## src/rtl/axis_fifo_pkg.sv

```systemverilog
// Shared helpers for the AXI4-Stream packet FIFO: pointer arithmetic and word packing.
package axis_fifo_pkg;

  localparam int unsigned PTR_MAX   = 13;
  localparam int unsigned LAST_BITS = 1;

  // Stored word is {tlast, tdata}.
  function automatic int unsigned word_width(input int unsigned width);
    return width + LAST_BITS;
  endfunction

  // Modulo difference of two wrap-around pointers; caller truncates to its pointer width.
  function automatic logic [PTR_MAX-1:0] ptr_diff(input logic [PTR_MAX-1:0] a,
                                                  input logic [PTR_MAX-1:0] b);
    return a - b;
  endfunction

endpackage

```

## src/rtl/axis_fifo_ram.sv

```systemverilog
// Simple dual-port RAM: synchronous write, asynchronous read (LUT/SSRAM friendly).
module axis_fifo_ram #(
  parameter int unsigned DW    = 9,
  parameter int unsigned ABITS = 4
) (
  input  logic             i_clk,
  input  logic             i_we,
  input  logic [ABITS-1:0] i_waddr,
  input  logic [DW-1:0]    i_wdata,
  input  logic [ABITS-1:0] i_raddr,
  output logic [DW-1:0]    o_rdata
);

  localparam int unsigned DEPTH = 1 << ABITS;

  logic [DW-1:0] r_mem [DEPTH];

  always_ff @(posedge i_clk) begin
    if (i_we) r_mem[i_waddr] <= i_wdata;
  end

  assign o_rdata = r_mem[i_raddr];

endmodule

```

## src/rtl/axis_pkt_fifo.sv

```systemverilog
// AXI4-Stream FIFO with optional store-and-forward packet mode and oversize release.
module axis_pkt_fifo
  import axis_fifo_pkg::*;
#(
  parameter int unsigned WIDTH       = 8,
  parameter int unsigned ABITS       = 4,
  parameter int unsigned PACKET_MODE = 0
) (
  input  logic             aclk,
  input  logic             aresetn,
  input  logic             s_tvalid_i,
  output logic             s_tready_o,
  input  logic             s_tlast_i,
  input  logic [WIDTH-1:0] s_tdata_i,
  output logic             m_tvalid_o,
  input  logic             m_tready_i,
  output logic             m_tlast_o,
  output logic [WIDTH-1:0] m_tdata_o,
  output logic [ABITS:0]   level_o,
  output logic             oversize_o
);

  localparam int unsigned DEPTH = 1 << ABITS;
  localparam int unsigned PW    = ABITS + 1;
  localparam int unsigned DW    = word_width(WIDTH);

  logic [PW-1:0] r_wr_ptr;
  logic [PW-1:0] r_cm_ptr;
  logic [PW-1:0] r_rd_ptr;
  logic          r_cut;
  logic          r_oversize;

  logic [PW-1:0] w_level;
  logic          w_full;
  logic          w_wr;
  logic          w_rd;
  logic          w_force;
  logic [DW-1:0] w_rdata;

  assign w_level = PW'(ptr_diff(PTR_MAX'(r_wr_ptr), PTR_MAX'(r_rd_ptr)));
  assign w_full  = (w_level == PW'(DEPTH));
  assign w_wr    = s_tvalid_i && !w_full;
  assign w_rd    = (r_cm_ptr != r_rd_ptr) && m_tready_i;
  // Whole buffer holds one unfinished packet: release it rather than deadlock.
  assign w_force = (PACKET_MODE != 0) && w_full && (r_cm_ptr == r_rd_ptr);

  always_ff @(posedge aclk) begin
    if (!aresetn) begin
      r_wr_ptr   <= '0;
      r_cm_ptr   <= '0;
      r_rd_ptr   <= '0;
      r_cut      <= 1'b0;
      r_oversize <= 1'b0;
    end else begin
      r_oversize <= w_force;
      if (w_wr) r_wr_ptr <= r_wr_ptr + PW'(1);
      if (w_rd) r_rd_ptr <= r_rd_ptr + PW'(1);
      if (PACKET_MODE == 0) begin
        if (w_wr) r_cm_ptr <= r_wr_ptr + PW'(1);
      end else if (w_force) begin
        r_cm_ptr <= r_wr_ptr;
        r_cut    <= 1'b1;
      end else if (w_wr && (s_tlast_i || r_cut)) begin
        // After a forced release the rest of that packet is cut-through until tlast.
        r_cm_ptr <= r_wr_ptr + PW'(1);
        r_cut    <= !s_tlast_i;
      end
    end
  end

  axis_fifo_ram #(
    .DW    (DW),
    .ABITS (ABITS)
  ) u_ram (
    .i_clk   (aclk),
    .i_we    (w_wr),
    .i_waddr (r_wr_ptr[ABITS-1:0]),
    .i_wdata ({s_tlast_i, s_tdata_i}),
    .i_raddr (r_rd_ptr[ABITS-1:0]),
    .o_rdata (w_rdata)
  );

  assign s_tready_o = !w_full;
  assign m_tvalid_o = (r_cm_ptr != r_rd_ptr);
  assign m_tdata_o  = w_rdata[WIDTH-1:0];
  assign m_tlast_o  = w_rdata[WIDTH];
  assign level_o    = w_level;
  assign oversize_o = r_oversize;

endmodule

```

## config.mk

```make
export PLATFORM = asap7
export DESIGN_NAME = axis_pkt_fifo
export DESIGN_NICKNAME = d
export VERILOG_FILES = /design/src/rtl/axis_fifo_pkg.sv /design/src/rtl/axis_fifo_ram.sv /design/src/rtl/axis_pkt_fifo.sv
export SDC_FILE = /design/constraint.sdc
export NUM_CORES = 1
export LEC_CHECK = 0
export ABC_AREA = 1
export BUFFER_PORTS_ARGS = -buffer_cell BUFx2_ASAP7_75t_R
export CORE_MARGIN = 1
export CORE_UTILIZATION = 60
export CORNER = BC
export CTS_CLUSTER_DIAMETER = 5
export DETAILED_ROUTE_END_ITERATION = 16
export GPL_TIMING_DRIVEN = 0
export HOLD_SLACK_MARGIN = 3.0
export MAX_ROUTING_LAYER = M5
export PLACE_DENSITY_LB_ADDON = 0.2
export SYNTH_ARGS = -nofsm -noshare
export SYNTH_HDL_FRONTEND = slang
export SYNTH_SLANG_ARGS = --single-unit
```

## constraint.sdc

```tcl
# times in ps, capacitances in fF
create_clock -name aclk -period 260 [get_ports aclk]
set_input_delay 52 -clock aclk [delete_from_list [all_inputs] [get_ports aclk]]
set_output_delay 52 -clock aclk [all_outputs]
set_load 5 [all_outputs]
```

Yosys cells after proc, flatten, opt, wreduce, memory -nomap -nowiden:

Memory sizes are Yosys's and may differ from the RTL's. A register that Yosys moved wholly into a read port is not among the register bits.
Cells that the tools add are included.
Widths: inputs -> output; s select.

* bits in writable memories: 144
* memories: 1
* register bits after elaboration: 10

* reduce and logical (&&, ||, !) cells: 3
* multiplexer cells: 4
* equal/unequal tests: 2
* add/sub/neg operators: 3

Memories
* u_ram.r_mem: depth 16, bits a word 9, read ports 1, clocked after memory_dff 1, write ports 1, line axis_fifo_ram.sv:16 `logic [DW-1:0] r_mem [DEPTH];`

Operator list (number)
* $add 5x1->5 const B: 2
* $mux 4: 2
* $eq 5x5->1 const B: 1
* $ne 5x5->1: 1
* $sub 5x5->5: 1
* $logic_and 1x1->1: 2
* $mux 1: 2
* $logic_not 1->1: 1

Longest topological paths before layout:

Gate-level depths: netlist (run 1).

* depth in word-level cells: 6
* mapped depth: 13
* depth with buffers taken out: 9

By module:

A second synthesis (run 1) with hierarchy kept.

* cell total of the unflattened synthesis: 893
* area, all modules: 119.279 sq um

Modules (own cells, without submodules)
* axis_fifo_ram: times used 1, cells an instance 783, area each 105.661 sq um
* axis_pkt_fifo: times used 1, cells an instance 110, area each 13.618 sq um

Least setup slack after synthesis (run 1):

OpenSTA, ideal clock, no wires.

* path type: register to output
* start: register r_wr_ptr[0]
* end: output s_tready_o
* slack: 4.7 ps
* stages on the path, launching flop included: 10
* data arrival time: 203.3 ps
* data required time: 208.0 ps
* path buffers: 2
* cell sequence: DFFHQNx1 BUFx6f INVx3 NOR2x2 FAx1 NAND2x1 AOI21x1 XOR2x2 NAND2x2 BUFx3

* longest elaborated chain between the ends: 3

RTL lines
* start: declaration: line axis_pkt_fifo.sv:27 `logic [PW-1:0] r_wr_ptr;`
* start signal: assignment: line axis_pkt_fifo.sv:56 `if (w_wr) r_wr_ptr <= r_wr_ptr + PW'(1);`
* $sub 5x5->5: line axis_fifo_pkg.sv:15 `return a - b;`
* via level_o[4]: line axis_pkt_fifo.sv:19 `output logic [ABITS:0] level_o,`
* $eq 5x5->1: line axis_pkt_fifo.sv:41 `assign w_full = (w_level == PW'(DEPTH));`
* $logic_not 1->1: line axis_pkt_fifo.sv:83 `assign s_tready_o = !w_full;`
* end: declaration: line axis_pkt_fifo.sv:12 `output logic s_tready_o,`

The timed path passes the listed nets, and every way through them passes these cells.

==> results of run 1 <==
==> cells in the final DEF (no fill, tap or decap), types with 18 or more instances in the layout <==
cell type	synthesis	layout
NAND2x2	84	85
BUFx2	63	45
OAI21x1	121	121
NAND3x2	66	85
NOR2x1	21	20
NAND3x1	78	59
BUFx3	10	46
AO21x1	199	199
DFFHQNx1	158	156
AND3x1	18	18
BUFx6f	15	45
INVx1	131	129
NAND2x1	83	82
BUFx12f	16	43
==> power by group <==
group	internal [mW]	switching, mW
Combinational	0.954	1.18
Sequential	1.21	0.0939
Clock	0.604	0.443
==> layout make-up <==
| class | instances | share of cell area |
|---|---|---|
| timing repair buffer | 89 | 0.07491 |
| buffer | 97 | 0.06618 |
| clock buffer | 21 | 0.02762 |
| sequential | 158 | 0.2488 |
| multi-input combinational | 729 | 0.5193 |
| inverter | 136 | 0.03321 |
| tie | 1 | 0.0002361 |
| tap | 118 | 0.01857 |
| clock inverter | 11 | 0.01117 |
==> kinds of logic after synthesis <==
| family | count (synthesis) | synth area share |
|---|---|---|
| AND/OR/NAND/NOR | 369 | 0.3586 |
| AO/OA/AOI/OAI | 344 | 0.2189 |
| buffers and inverters | 240 | 0.1135 |
| flip-flops | 158 | 0.2923 |
| XOR/XNOR | 14 | 0.01434 |
| adder cells (fa/ha/maj) | 2 | 0.002128 |
| other | 1 | 0.0002775 |
==> critical path, cell delays in order (launching register included) <==
cell and delay [ps]:
DFFHQNx2 52, INVx3 11, BUFx6f 18, AO21x1 19, AO21x1 16, AND2x2 17, AO21x1 19, OAI22x1 9
BUFx3 19
==> routing by layer <==
| layer | part of all wire | track usage | routed length, microns |
|---|---|---|---|
| M4 | 0.099 | 0.03240 | 353 |
| M7 | 0 | - | 0 |
| M5 | 0.013 | 0.01817 | 45 |
| M3 | 0.50 | 0.2630 | 1794 |
| M2 | 0.38 | 0.3126 | 1368 |
| M6 | 0 | - | 0 |
==> worst max-delay path by stage <==
stage                                        start            to  depth (start not counted)
after floorplan           r_wr_ptr[0]$_SDFFE_PN0P_    s_tready_o                          9
after detailed placement  r_wr_ptr[0]$_SDFFE_PN0P_    s_tready_o                         10
after global routing                          flop  m_tdata_o[1]                          8
final                                         flop  m_tdata_o[4]                          8
after global placement    r_wr_ptr[0]$_SDFFE_PN0P_    s_tready_o                         10
after CTS                                     flop  m_tdata_o[7]                          8
==> flip-flops by register name, indices dropped and copies added (netlist names), named ones only <==
signal and cells:
r_rd_ptr 5, r_wr_ptr 5, u_ram.r_mem 144
==> what timing repair did <==
item,in CTS,in global routing
setup buffers,32,29
pin swaps,18,45
hold endpoints to repair,1,0
endpoints found under the setup margin,77,127
resized for setup,118,99
hold buffers,1,0
gates cloned,9,9
==> stage by stage <==
step	TNS, ps	instances	total power, mW	utilization	cell area [sq um]
after floorplan	0	1128	2.852	-	157.6
after global placement	-120.9	1264	3.091	0.6313	162.4
after detailed placement	-286.0	1264	3.102	0.6313	162.4
after CTS	-1448	1336	4.327	0.6890	177.2
after global routing	-3397	1360	4.584	0.7204	185.3
final	-2178	1360	4.489	0.7204	185.3
==> impl_results.md, run 1 <==
- Die W: about 18 microns
- Post-synth top area share: 0.2923
- Via density: roughly 7.6
- Pin count of the biggest net entering global routing: 17
- Period minus WS final: around 300 ps
- Maximum vdd drop: roughly 0.011 V
- Achievable clock frequency: around 3300 MHz
- Seq cells post-synth: approximately 160
- Root buf cell: BUFx4
- Post-synth top cells: AO21x1 (199), DFFHQNx1 (158), INVx1 (131), OAI21x1 (121), NAND2x2 (84)
- Share of cells above drive strength 1: 0.3502
- Critical Path Sink Type: output pin
- Hold Crit Start: m_tready_i
- GRT overflow: 0
- Hold Path Stages: 3
- Worst Max-Slew Pin Slew: roughly 130 ps
- Drt first-iter violations: 145
- Setup ws final: -41.81 ps
- CTS max path bufs: 2
- Mapped Nets: approximately 1100
- Filler cells: between 1000 and 1500
- Relative slew slack: 0.5989
- Failing checks: setup timing
- Vias in the first global route: around 9100
- Max-slew violation count: 0
- Clk_skew: 5.855 ps
- Reg2reg start: r_wr_ptr[0]$_SDFFE_PN0P_
- Site Rows: 59
- Fin crit share: 1.161
- Die Height: 18.21 microns
- P&R area growth vs syn: 17.56%
- Path depth of the worst reg2reg path: 16
- CP Launch Type: flop
- Final Hold Fails: 0
- Critical Path AT: roughly 250 ps
- Synth async-reset ratio: 0
- Io pins: 30
- Nets: about 1200
- H-Tree Depth: 4
- Max cap viols: 0
- Power density over the cells: 24230 nW/um^2
- Hold WS: 8.558 ps
- Pleak: ~130 nW
- Area leader, netlist: DFFHQNx1
- R2R Setup Slk: -29 ps
- Hold Crit Class: primary input to flop
- DP Worst Slack: -19.87 ps
- Cell area after synthesis: ~160 sq um
- Run status: finished, violations left
- Sequential cell area: around 46 sq um
- 1st-pass router iterations: 4
- Antenna diodes: 0
- Vias: about 10000
- Avg Cell Area, Syn: approximately 0.14 sq um
- Post-Synthesis Cells: 1128
- Main area contributors after synthesis: DFFHQNx1 (29%), NAND3x2 (12%), AO21x1 (11%), OAI21x1 (9.0%), NAND3x1 (7.9%)
- Post-DRT Antenna Nets: 0
- YS warnings: 1
- Setup violators final: ~120
- CTS tree: built
- Hold Path End: r_rd_ptr[4]$_SDFFE_PN0P_
- Total CTS buffers: 17
- Drt total wl: between 3 and 4 mm
- Initial core utilization: 0.6128
- Later-pin clock latency in the skew report: about 65 ps
- Crit-path max FO: 10
- Unique masters post-synth: 29
- GP Congestion: 0.6772
- Kind of critical path: flop to output pin
- WP data required: between 200 and 250 ps
- Seq/Total Area, Yosys: 0.2923
- Dominant synthesized flop cell: DFFHQNx1
- Clock sinks: ~160
- Die area: about 330 sq um
- IO buf count: 18
- Worst-path clk slew: ~16 ps
- Footprint of the multi-input gates: just under 100 sq um
- DP HPWL: 2.366 mm
- Total GRT Usage: 0.1679
- Worst reg2reg path endpoint: u_ram.r_mem[1][4]$_DFFE_PP_
- Core area: around 260 sq um
- Detailed-route DRC error count: 0
- Top-count cell post-synth: AO21x1
- WL per Instance: 2.618 microns
- First-pass GRT wire length: between 5 and 6 mm
- RSZ-0062 raised after global routing: yes
(Power assumes the default switching activity.)
==> run 2: changes to the inputs <==
--- a/config.mk
+++ b/config.mk
@@ -5,7 +5,6 @@
 export SDC_FILE = /design/constraint.sdc
 export NUM_CORES = 1
 export LEC_CHECK = 0
-export ABC_AREA = 1
 export BUFFER_PORTS_ARGS = -buffer_cell BUFx2_ASAP7_75t_R
 export CORE_MARGIN = 1
 export CORE_UTILIZATION = 60
==> impl_results.md, run 2 <==
- M2 Wirelength: 1.193 mm
- Io pins: 30
- Post-synth top cells: INVx1 (159), DFFHQNx1 (158), AO32x1 (105), OA211x2 (104), AO21x1 (93)
- Relative slew slack: 0.7771
- First-pass GRT wire length: between 5 and 6 mm
- DP Area: 135.3 sq um
- Total CTS buffers: 17
- Pin count of the biggest net entering global routing: 19
- Setup ws final: -55.50 ps
- Maximum vdd drop: ~0.011 V
- Slowest stage delay, CP: 51 ps
- Setup violators final: 14
- Worst reg2reg path endpoint: u_ram.r_mem[15][3]$_DFFE_PP_
- Max cap viols: 0
- Post-synthesis adder-cell area fraction: 0.004597
- Seq cells post-synth: about 160
- Share of cells above drive strength 1: 0.3507
- Drt total wl: ~3.6 mm
- Unique masters post-synth: 39
- Hold WS: approximately 18 ps
- Synth async-reset ratio: 0
- CP Launch Type: flop
- Seq/Total Area, Yosys: 0.3543
- GP Congestion: ~0.67
- Period minus WS final: around 320 ps
- YS warnings: 1
- Area leader, netlist: DFFHQNx1
- Slowest-stage cell, CP: DFFHQNx2
- Largest regs: u_ram.r_mem (144), r_rd_ptr (5), r_wr_ptr (5)
- Cell mode on critical path: AO21x1
- Nets: ~1200
- Die area: 279.6 sq um
- R2R Setup Slk: between 2 and 3 ps
- Final instance area: roughly 150 sq um
- Avg Cell Area, Syn: 0.1208 sq um
- Footprint of the multi-input gates: approximately 72 sq um
- Worst Max-Slew Pin Slew: between 70 and 80 ps
- Most common cell after layout, fill and taps aside: DFFHQNx1
- Compound-Gate Fraction of Synth Area: 0.3215
- DP Worst Slack: -41.38 ps
- Crit path buffers/inverters: 3
- CTS tree: built
- Dominant synthesized flop cell: DFFHQNx1
- Vias: approximately 11000
- Top-count cell post-synth: INVx1
- Power density over the cells: 34820 nW/um^2
- Sequential cell area: between 40 and 50 sq um
- RSZ-0062 raised after global routing: yes
- Antenna diodes: 0
- Wire length on M4: 593 microns
- 1st-pass router iterations: 6
- Drt first-iter violations: around 400
- Mapped Nets: around 1100
- CP Depth: 8
- WL per Instance: 2.843 microns
- Final Hold Fails: 0
- Biggest register: u_ram.r_mem
- Post-synth top area share: 0.3543
- Site Rows: 54
- P&R area growth vs syn: 14.79%
- Critical Path AT: between 200 and 300 ps
- Critical Path Sink Type: output pin
- Clk_skew: about 4.5 ps
- Cells along the critical path: BUFx6f > BUFx12f > NAND2x1 > OA211x2 > AO21x1 > AO21x1 > AO21x1 > BUFx3
- Main area contributors after synthesis: DFFHQNx1 (35%), AO32x1 (9.4%), OA211x2 (9.3%), AO21x1 (6.3%), NAND2x1 (5.4%)
- Simple-gate share of the synthesized area: 0.1993
- Hold Crit Class: primary input to flop
- Post-DRT Antenna Nets: 0
- Xor/xnor cell area share of the yosys netlist: 0.01144
- Post-Synthesis Cells: between 1000 and 1500
- Die Height: 16.72 microns
- Achievable clock frequency: 3170 MHz
- Cell area after synthesis: ~130 sq um
- Max-slew violation count: 0
- Filler cells: approximately 1100
- Largest family of logic cells by synthesized area: compound AO/OA/AOI/OAI gates
- H-Tree Depth: 4
- Worst-path clk slew: 15 ps
- Initial core utilization: 0.6072
- Core area: about 210 sq um
- Fin crit share: 1.213
- CTS Hold Bufs: 0
- Total GRT Usage: 0.1949
- Failing checks: setup timing
- Commonest cells after routing, fill and taps aside: DFFHQNx1 (157), INVx1 (156), AO32x1 (105)
- GRT overflow: 0
- DP HPWL: between 2 and 2.5 mm
- Vias in the first global route: around 9600
- Via density: between 8 and 9
- WP data required: about 210 ps
- Kind of critical path: flop to output pin
- Max reg flops: between 100 and 150
- Root buf cell: BUFx4
- Clock sinks: around 160
- IO buf count: 26
- M3 WL: roughly 1.8 mm
- Detailed-route DRC error count: 0
- Final Util: 0.6970
- Run status: finished, violations left
- Die W: about 17 microns
- Reg2reg start: r_wr_ptr[0]$_SDFFE_PN0P_
- Later-pin clock latency in the skew report: between 60 and 70 ps
- CTS max path bufs: 2
- Path depth of the worst reg2reg path: 12
- Pleak: 108.9 nW
- End of the critical path: m_tdata_o[3]
- Crit-path max FO: 10
- CP delay by family, top: compound AO/OA/AOI/OAI gates
[run 2: cell count changes after synthesis, moves of 46 or more]
cell,before,now
OA211x2,0,104
NAND3x2,66,1
OAI21x1,121,2
OR3x1,0,67
AO32x1,0,105
OA21x2,4,50
NAND3x1,78,0
NAND2x2,84,0
AO21x1,199,93
[run 2: final cells by class]
cell class                 count  share of cell area
buffer                        82             0.06105
clock buffer                  22             0.03263
clock inverter                10             0.01114
inverter                     162             0.04835
multi-input combinational    684              0.4832
sequential                   158              0.3088
tap                          108             0.02110
tie                            1           0.0002931
timing repair buffer          50             0.03351
[run 2: how the worst min path moves through the flow]
stage | startpoint | to | slack [ps] | depth (start not counted)
after detailed placement | u_ram.r_mem[3][8]$_DFFE_PP_ | u_ram.r_mem[3][8]$_DFFE_PP_ | 46 | 2
after global placement | u_ram.r_mem[5][8]$_DFFE_PP_ | u_ram.r_mem[5][8]$_DFFE_PP_ | 45 | 2
after global routing | m_tready_i | r_rd_ptr[0]$_SDFFE_PN0P_ | 15 | 3
after floorplan | u_ram.r_mem[3][5]$_DFFE_PP_ | u_ram.r_mem[3][5]$_DFFE_PP_ | 45 | 2
after CTS | m_tready_i | r_rd_ptr[0]$_SDFFE_PN0P_ | 18 | 3
final | m_tready_i | r_rd_ptr[0]$_SDFFE_PN0P_ | 18 | 3
[run 2: metal layers]
| metal | vias to the layer above | track usage | share of wire |
|---|---|---|---|
| M4 | 79 | 0.03462 | 0.16 |
| M5 | 0 | 0.02546 | 0.017 |
| M2 | 6087 | 0.3587 | 0.33 |
| M7 | - | - | 0 |
| M6 | 0 | - | 0 |
| M1 | 4089 | - | - |
| M3 | 1036 | 0.3073 | 0.49 |
[run 2: timing repair]
action	in CTS	in global routing
setup endpoints to repair	131	127
setup buffers	20	3
gates resized for setup	89	25
endpoints found under the hold margin	0	0
pin swaps	22	16
cloned	8	9
[run 2: cells by family after synthesis]
kind of cell | after synthesis
xor gates and xnor gates | 9
buffers and inverters | 246
adders and majority gates | 4
and+or+nand+nor | 283
other | 1
DFF | 158
AOI/OAI and AO/OA | 375
[run 2: stage by stage]
step	setup TNS (ps)	instances	total power, mW
after floorplan	-13.38	1076	3.383
after global placement	-1256	1210	3.779
after detailed placement	-1385	1210	3.792
after CTS	-586.5	1268	5.041
after global routing	-731.4	1277	5.288
final	-643.7	1277	5.197
[run 2: report_power, final]
part / internal (mW) / switching [mW]
logic: 1.30 / 1.57
clock network: 0.561 / 0.416
registers: 1.26 / 0.0980
[run 2: worst register-to-register path, stage by stage (launching register included)]
cell and delay [ps]:
DFFHQNx1 41, BUFx6f 16, AND2x4 14, FAx1 27, BUFx3 22, AOI22x1 11
AO21x1 19, BUFx3 14, AND2x4 16, BUFx6f 16, BUFx6f 16, BUFx6f 17
OA211x2 24
==> run 3: changes to the inputs <==
==> constraint.sdc (replaced) <==
# times in ps, capacitances in fF
create_clock -name aclk -period 390 [get_ports aclk]
set_input_delay 78 -clock aclk [delete_from_list [all_inputs] [get_ports aclk]]
set_output_delay 78 -clock aclk [all_outputs]
set_load 5 [all_outputs]
==> impl_results.md, run 3 (same netlist as run 2, synthesis figures left out) <==
- Run status: finished, final reports clean
- Clock sinks: between 150 and 200
- Core area: ~210 sq um
- Share of cells above drive strength 1: 0.3325
- Hold Crit Class: primary input to flop
- Final Total Pwr: roughly 3.3 mW
- Pin count of the biggest net entering global routing: 17
- Die Height: 16.72 microns
- WL per Instance: ~2.7 microns
- Die area: around 280 sq um
- Post-DRT Antenna Nets: 0
- Pleak: 100.7 nW
- GP Congestion: approximately 0.67
- Setup violators final: 0
- Sequential power share: 0.276
- CTS Hold Bufs: 0
- P&R area growth vs syn: 10.37%
- Comb power frac: 0.497
- Site Rows: 54
- Relative slew slack: 0.8222
- Fin crit share: 0.9635
- Switching Share: 0.3912
- Worst-path clk slew: about 16 ps
- IO buf count: 26
- CP Launch Type: flop
- Drt first-iter violations: between 300 and 400
- Antenna diodes: 0
- Crit-path max FO: 10
- Detailed-route DRC error count: 0
- Io pins: 30
- Achievable clock frequency: around 2700 MHz
- CTS max path bufs: 2
- DP HPWL: about 2.4 mm
- H-Tree Depth: 4
- RSZ-0062 raised after global routing: no
- Max cap viols: 0
- Total CTS buffers: 17
- Final setup TNS: 0 ps
- CTS tree: built
- Total GRT Usage: 0.1840
- GRT overflow: 0
- Clk_skew: ~5.5 ps
- Biggest register: u_ram.r_mem
- Via density: ~8.5
- Critical Path AT: approximately 300 ps
- Largest regs: u_ram.r_mem (144), r_rd_ptr (5), r_wr_ptr (5)
- Max-slew violation count: 0
- Vias in the first global route: between 9000 and 10000
- Maximum vdd drop: roughly 0.0075 V
- Later-pin clock latency in the skew report: around 65 ps
- WP data required: roughly 310 ps
- Fin cells: between 1000 and 1500
- Worst Max-Slew Pin Slew: between 50 and 60 ps
- Hold WS: roughly 43 ps
- Clk network pwr share: 0.227
- Commonest cells after routing, fill and taps aside: INVx1 (159), DFFHQNx1 (158), AO32x1 (105)
- Net Sw Power: ~1.3 mW
- Nets: ~1100
- Critical Path Sink Type: output pin
- Filler cells: about 1200
- First-pass GRT wire length: approximately 5.0 mm
- Final Hold Fails: 0
- Max reg flops: about 140
- Kind of critical path: flop to output pin
- Drt total wl: around 3.3 mm
- Root buf cell: BUFx4
- Most common cell after layout, fill and taps aside: INVx1
- Period minus WS final: 375.8 ps
- Placed Cells incl. Taps: around 1200
- Power density over the cells: roughly 23000 nW/um^2
- Die W: between 15 and 20 microns
- 1st-pass router iterations: 6
- Vias: approximately 11000
- Initial core utilization: 0.6072
- Int Power: roughly 2 mW
==> run 3: worst max-delay path, cell delays in order (launching register included) <==
cell	delay, ps
DFFHQNx1	51
BUFx2	33
BUFx2	35
NAND2x1	8
OA211x2	26
AO21x1	16
AO21x1	17
AO21x1	18
BUFx2	20
==> run 3: per-layer routing <==
layer	global-route usage	up-vias	wire length (microns)
M1	-	4004	-
M2	0.3406	5776	1154
M3	0.2902	821	1673
M4	0.03337	68	446
M5	0.02097	0	48
M6	-	0	0
M7	-	-	0
==> run 3: path summary, 6_finish.rpt <==
kind	startpoint	to	slack, ps	cells past startpoint
max	flop	m_tdata_o[3]	14	8
min	m_tready_i	r_rd_ptr[0]$_SDFFE_PN0P_	43	3
max reg2reg	r_wr_ptr[0]$_SDFFE_PN0P_	u_ram.r_mem[5][6]$_DFFE_PP_	120	10
min reg2reg	u_ram.r_mem[3][8]$_DFFE_PP_	u_ram.r_mem[3][8]$_DFFE_PP_	46	2
==> run 3: through the flow <==
step                      utilization  worst slack, ps  area, sq um
final                          0.6701            14.23        143.5
after detailed placement       0.6307            54.62        135.1
after floorplan                     -            82.72        130.0
after CTS                      0.6667           0.7277        142.8
after global routing           0.6701            6.049        143.5
after global placement         0.6307            55.56        135.1
==> run 3: what timing repair did <==
action / in CTS / in global routing
pin swaps: 1 / 2
setup buffers: 1 / 9
resized for setup: 2 / 2
endpoints found under the setup margin: 2 / 2
==> run 3: area by class of cell <==
cell class / count / area (sq um) / share of cell area
plain buffers: 83 / 6.955 / 0.04846
clock buffers: 25 / 6.138 / 0.04277
clock inverters: 7 / 1.400 / 0.009753
inverters: 162 / 7.173 / 0.04998
multi-input cells: 671 / 69.79 / 0.4863
flip-flops and latches: 158 / 46.07 / 0.3210
well taps: 108 / 3.149 / 0.02194
tie cells: 1 / 0.04374 / 0.0003048
repair buffers: 36 / 2.785 / 0.01940
==> run 3: power groups by stage <==
stage | Sequential (mW) | Clock [mW] | Combinational [mW]
floorplan | 0.916 | 0 | 1.33
global placement | 0.923 | 0 | 1.58
detailed placement | 0.924 | 0 | 1.59
CTS | 0.904 | 0.742 | 1.60
global route | 0.908 | 0.760 | 1.68
finish | 0.903 | 0.744 | 1.63
